==> config.mk <==
export PLATFORM = ihp-sg13g2
export DESIGN_NAME = rr_sel4_flat
export DESIGN_NICKNAME = d
export VERILOG_FILES = /design/src/rtl/rr_sel4_if.sv /design/src/rtl/rr_sel4.sv /design/src/flat_wrapper.sv
export SDC_FILE = /design/constraint.sdc
export NUM_CORES = 1
export LEC_CHECK = 0
export BUFFER_PORTS_ARGS = -buffer_cell sg13g2_buf_4
export CAP_MARGIN = 25
export CORE_UTILIZATION = 50
export CTS_BUF_LIST = sg13g2_buf_8 sg13g2_buf_16
export CTS_CLUSTER_SIZE = 8
export DETAILED_ROUTE_END_ITERATION = 10
export PLACE_DENSITY = 0.79
export SLEW_MARGIN = 10
export SYNTH_ARGS = -nofsm -noshare
export SYNTH_HDL_FRONTEND = slang
export SYNTH_SLANG_ARGS = --single-unit
export TNS_END_PERCENT = 10
==> constraint.sdc <==
create_clock -name clk -period 1.8 [get_ports clk]
set_input_delay 0.36 -clock clk [delete_from_list [all_inputs] [get_ports clk]]
set_output_delay 0.36 -clock clk [all_outputs]
set_load 0.01 [all_outputs]
==> src/rtl/rr_sel4_if.sv <==
// Handshake bundle between the round-robin selector and the word mux / downstream consumer.
// The master side is the selector; the slave side is the requesters plus the consumer.
interface rr_sel4_if #(
  parameter int unsigned CNT_W = 16
);
  logic [3:0]       req;
  logic             out_ready;
  logic [1:0]       sel;
  logic [3:0]       grant;
  logic             out_valid;
  logic [CNT_W-1:0] xfer_count;

  modport master (
    input  req,
    input  out_ready,
    output sel,
    output grant,
    output out_valid,
    output xfer_count
  );

  modport slave (
    output req,
    output out_ready,
    input  sel,
    input  grant,
    input  out_valid,
    input  xfer_count
  );
endinterface

==> src/rtl/rr_sel4.sv <==
// Round-robin selector for the 4-way word mux: holds sel/grant stable through a valid/ready
// handshake and counts completed transfers. All outputs come straight from flops.
module rr_sel4 #(
  parameter int unsigned CNT_W = 16
) (
  input  logic       clk,
  input  logic       reset,
  rr_sel4_if.master  bus
);

  typedef enum logic [0:0] {StIdle, StBusy} state_e;

  state_e           state_q, state_d;
  logic [1:0]       sel_q, sel_d;
  logic [1:0]       ptr_q, ptr_d;
  logic [3:0]       grant_q, grant_d;
  logic             valid_q, valid_d;
  logic [CNT_W-1:0] cnt_q, cnt_d;

  logic [1:0]       start;
  logic             win_found;
  logic [1:0]       win_idx;

  // First set bit of vec at or after start, wrapping 3->0; msb of result flags a hit.
  function automatic logic [2:0] pick(input logic [3:0] vec, input logic [1:0] from);
    logic       found;
    logic [1:0] idx;
    logic [1:0] probe;
    found = 1'b0;
    idx   = 2'd0;
    for (int k = 0; k < 4; k++) begin
      probe = from + 2'(k);
      if (!found && vec[probe]) begin
        found = 1'b1;
        idx   = probe;
      end
    end
    return {found, idx};
  endfunction

  // In BUSY the search starts after the word being served, since that becomes the new pointer.
  assign start = (state_q == StBusy) ? sel_q + 2'd1 : ptr_q + 2'd1;
  assign {win_found, win_idx} = pick(bus.req, start);

  always_ff @(posedge clk) begin
    if (reset) begin
      state_q <= StIdle;
    end else begin
      state_q <= state_d;
    end
  end

  always_comb begin
    state_d = state_q;
    unique case (state_q)
      StIdle: begin
        if (win_found) begin
          state_d = StBusy;
        end
      end
      StBusy: begin
        if (bus.out_ready && !win_found) begin
          state_d = StIdle;
        end
      end
      default: state_d = StIdle;
    endcase
  end

  always_comb begin
    sel_d   = sel_q;
    ptr_d   = ptr_q;
    grant_d = grant_q;
    valid_d = valid_q;
    cnt_d   = cnt_q;
    unique case (state_q)
      StIdle: begin
        if (win_found) begin
          sel_d   = win_idx;
          grant_d = 4'b0001 << win_idx;
          valid_d = 1'b1;
        end
      end
      StBusy: begin
        // Grant is never retracted; only acceptance moves anything.
        if (bus.out_ready) begin
          ptr_d = sel_q;
          cnt_d = cnt_q + CNT_W'(1);
          if (win_found) begin
            sel_d   = win_idx;
            grant_d = 4'b0001 << win_idx;
            valid_d = 1'b1;
          end else begin
            grant_d = 4'b0000;
            valid_d = 1'b0;
          end
        end
      end
      default: begin
        grant_d = 4'b0000;
        valid_d = 1'b0;
      end
    endcase
  end

  always_ff @(posedge clk) begin
    if (reset) begin
      sel_q   <= 2'd0;
      ptr_q   <= 2'd3;
      grant_q <= 4'b0000;
      valid_q <= 1'b0;
      cnt_q   <= '0;
    end else begin
      sel_q   <= sel_d;
      ptr_q   <= ptr_d;
      grant_q <= grant_d;
      valid_q <= valid_d;
      cnt_q   <= cnt_d;
    end
  end

  assign bus.sel        = sel_q;
  assign bus.grant      = grant_q;
  assign bus.out_valid  = valid_q;
  assign bus.xfer_count = cnt_q;

endmodule

==> src/flat_wrapper.sv <==
// flat-port wrapper written by rule: the top's interface ports become plain ports
module rr_sel4_flat 
#(
  parameter int unsigned CNT_W = 16
)
  (clk, reset, bus_req, bus_out_ready, bus_sel, bus_grant, bus_out_valid, bus_xfer_count);
  rr_sel4_if #(.CNT_W(CNT_W)) bus_i ();
  input  logic clk;
  input  logic reset;
  input wire logic [$bits(bus_i.req)-1:0] bus_req;
  input wire logic [$bits(bus_i.out_ready)-1:0] bus_out_ready;
  output wire logic [$bits(bus_i.sel)-1:0] bus_sel;
  output wire logic [$bits(bus_i.grant)-1:0] bus_grant;
  output wire logic [$bits(bus_i.out_valid)-1:0] bus_out_valid;
  output wire logic [$bits(bus_i.xfer_count)-1:0] bus_xfer_count;
  assign bus_i.req = bus_req;
  assign bus_i.out_ready = bus_out_ready;
  assign bus_sel = bus_i.sel;
  assign bus_grant = bus_i.grant;
  assign bus_out_valid = bus_i.out_valid;
  assign bus_xfer_count = bus_i.xfer_count;
  rr_sel4 #(.CNT_W(CNT_W)) u_core (.clk(clk), .reset(reset), .bus(bus_i));
endmodule
==> flow_summary.yaml <==
synthesis:
  yosys.area_share.simple: 0.273
  synth_seq_cells: 26
  netlist_instances: 145
  yosysUniqueCellTypes: 24
  synth_comb_area_leader: "simple AND/OR/NAND/NOR gates"
  yosysWarningCount: 1
  synth_area_mm2: 0.00241
  synth-compound-area-share: 0.0655
  synthXorXnorAreaFrac: 0.0964
  avgSynthCellArea_um2: 16.6
  synthMuxAreaShare: 0.0151
  ys_seq_area_frac: 0.529
timing:
  setup_viol: 0
  min_period_over_period: 0.793
  finalClockSkew_ps: 2.31
  whs_ps: 288
  slew_headroom: 0.819
  slew_viol_final: 0
  rsz0062_at_grt: "no"
  period_minus_slack_ps: 1430
  hold_violations: 0
  worstMarginPinSlew_ps: 455
  drv_fanout: 0
  max_freq_ghz: 0.700
  tns_ps: 0
power_and_ir_drop:
  leakagePower_nw: 99.0
  peakVddDrop_v: 0.00869
  powerDensity_mw_per_mm2: 401
final_layout:
  diodes: 0
  layout-drive-gt1-share: 0.170
  syn_to_final_growth_pct: 30.3
  nets: 213
  final_common_cell: "buf_4"
  final_cell_mix: "buf_4 (29), dfrbpq_1 (26), tiehi (26)"
  ff_latch_area_mm2: 0.00127
  fillers: 222
  fin_cells: 206
  multi_input_comb_area_mm2: 0.00109
setup_path:
  r2r-end: "u_core.bus.xfer_count[15]"
  worstSetupEndpointType: "flip-flop"
  cp_common_cell: "nand4_1"
  critical_path_class: "primary input to flip-flop"
  r2r_start: "u_core.state_q"
  cp_cell_sequence: "buf_4, nand4_1, nor4_2, nand4_1, xor2_1, nor2_1"
  cp_num_buf_inv: 1
  required_ps: 1820
  cp.arrival_ps: 1450
  path_max_fanout: 7
  rrSetupSlack_ps: 370
  crit_family: "simple AND/OR/NAND/NOR gates"
  reg2regPathDepth: 5
  cp_slowest_cell: "nor4_2"
  critPathLaunchType: "primary input"
  max_stage_delay_ps: 380
routing:
  post_drt_wl_per_cell_um: 20.0
  drt-pass1-iter-count: 4
  num_vias: 1101
  ant_nets: 0
  wl_um: 4120
  viasPerCell: 5.34
  drtIter0Drc: 45
  drc: 0
clock_tree:
  ctsRootBufferMaster: "buf_8"
  clock_latency_ps: 140
  cts_buffer_depth: 2
  cts.clk_slew.worst_paths_ps: 30
  cts_resized: 0
  hold_buffers: 0
  clkSinkCount: 26
  numCtsBuffers: 5
  htreeDepth: 2
  cts_setup_buffers: 0
  tritoncts: "built"
floorplan:
  start_util: 0.542
  nWellTaps: 0
  die_h_um: 104
  ios: 30
  core_area_mm2: 0.00444
  die_area_mm2: 0.0109
  row_count: 17
  die_x_um: 104
grt:
  grt_pass1_vias: 1089
  grt_max_degree: 9
  grt_pass1_wl_um: 6680
  grt_util_all_layers: 0.0559
  grt_overflow: 0
  antenna_found_initial: 0
job:
  cap_viol_max_count: 0
place:
  post-place-cells: 199
  dp_hpwl_um: 3350
  port_buffers: 29
  gp_congestion: 0.459
status:
  outcome: "finished, final reports clean"
min_path:
  hold_class: "flip-flop to flip-flop"
  hold_depth: 2
  min_to: "u_core.bus.grant[0]"
  hold_start: "u_core.bus.grant[0]"
==> area by class of cell <==
type / instances / share of cell area
Timing Repair Buffer: 32 / 0.141
Multi-Input combinational cell: 111 / 0.345
Clock buffer: 5 / 0.0376
Sequential cell: 26 / 0.406
Clock inverter: 2 / 0.00347
Tie cell: 26 / 0.0601
Inverter: 4 / 0.00693
==> worst min-delay path, cell delays in order (launching register included) <==
cell	delay (ps)
dfrbpq_1	180
nand2_1	40
o21ai_1	40
==> where the power goes <==
part           switching (mW)  internal [mW]
logic                  0.0504         0.0473
clock network           0.136          0.208
registers              0.0137          0.803
total                   0.200           1.06
==> how the worst max path moves through the flow <==
stage | from | to | slack, ps | cells past startpoint
6_report | bus_out_ready | u_core.bus.xfer_count[15] | 370 | 6
4_1_cts | bus_out_ready | u_core.bus.xfer_count[15] | 380 | 6
5_1_grt | u_core.state_q | u_core.bus.xfer_count[11] | 240 | 5
3_3_place_gp | bus_out_ready | u_core.bus.xfer_count[15] | 290 | 6
2_1_floorplan | bus_out_ready | u_core.bus.xfer_count[15] | 470 | 5
3_5_place_dp | bus_out_ready | u_core.bus.xfer_count[15] | 230 | 6
==> metrics by stage <==
step	util	setup slack [ps]	area [µm²]	total power, mW
floorplan	-	474	2590	0.875
global placement	0.678	286	3010	0.917
detailed placement	0.678	226	3010	0.920
CTS	0.707	383	3140	1.26
global route	0.707	236	3140	1.30
finish	0.707	372	3140	1.26
==> cell families (layout without fill, tap and decap cells) <==
logic type,Yosys count,count (layout)
flops,26,26
other cells,1,26
xor+xnor,16,16
buf+inv,7,43
simple gates,77,77
compound gates,16,16
mux,2,2
==> cell usage after synthesis (all sizes together) <==
cell type	number	area share
inv	4	0.0090
xor2	12	0.072
nor3	2	0.0075
nand2	18	0.054
nand3b	1	0.0053
a21o	2	0.011
nand2b	4	0.015
xnor2	4	0.024
tiehi	1	0.0030
or2	3	0.011
a21oi	6	0.023
nor2b	6	0.023
nand4	3	0.014
nor4	2	0.014
buf	3	0.0090
mux2	2	0.015
and2	2	0.0075
nand3	13	0.049
and3	2	0.011
nor2	21	0.063
dfrbpq	26	0.53
a221oi	1	0.0060
o21ai	7	0.026
==> sequential cells by signal (all words and copies together) (netlist names) <==
register,cells
u_core.bus.xfer_count,16
u_core.state_q,1
u_core.bus.out_valid,1
u_core.bus.sel,2
u_core.ptr_q,2
u_core.bus.grant,4
==> layer usage <==
layer	wire length, µm	GRT usage	part of all wire
Metal2	2350	0.144	0.57
Metal3	1720	0.0865	0.42
Metal4	57	0	0.014
Metal5	0	0	0
Note: power is estimated with default switching activity, not from simulation.
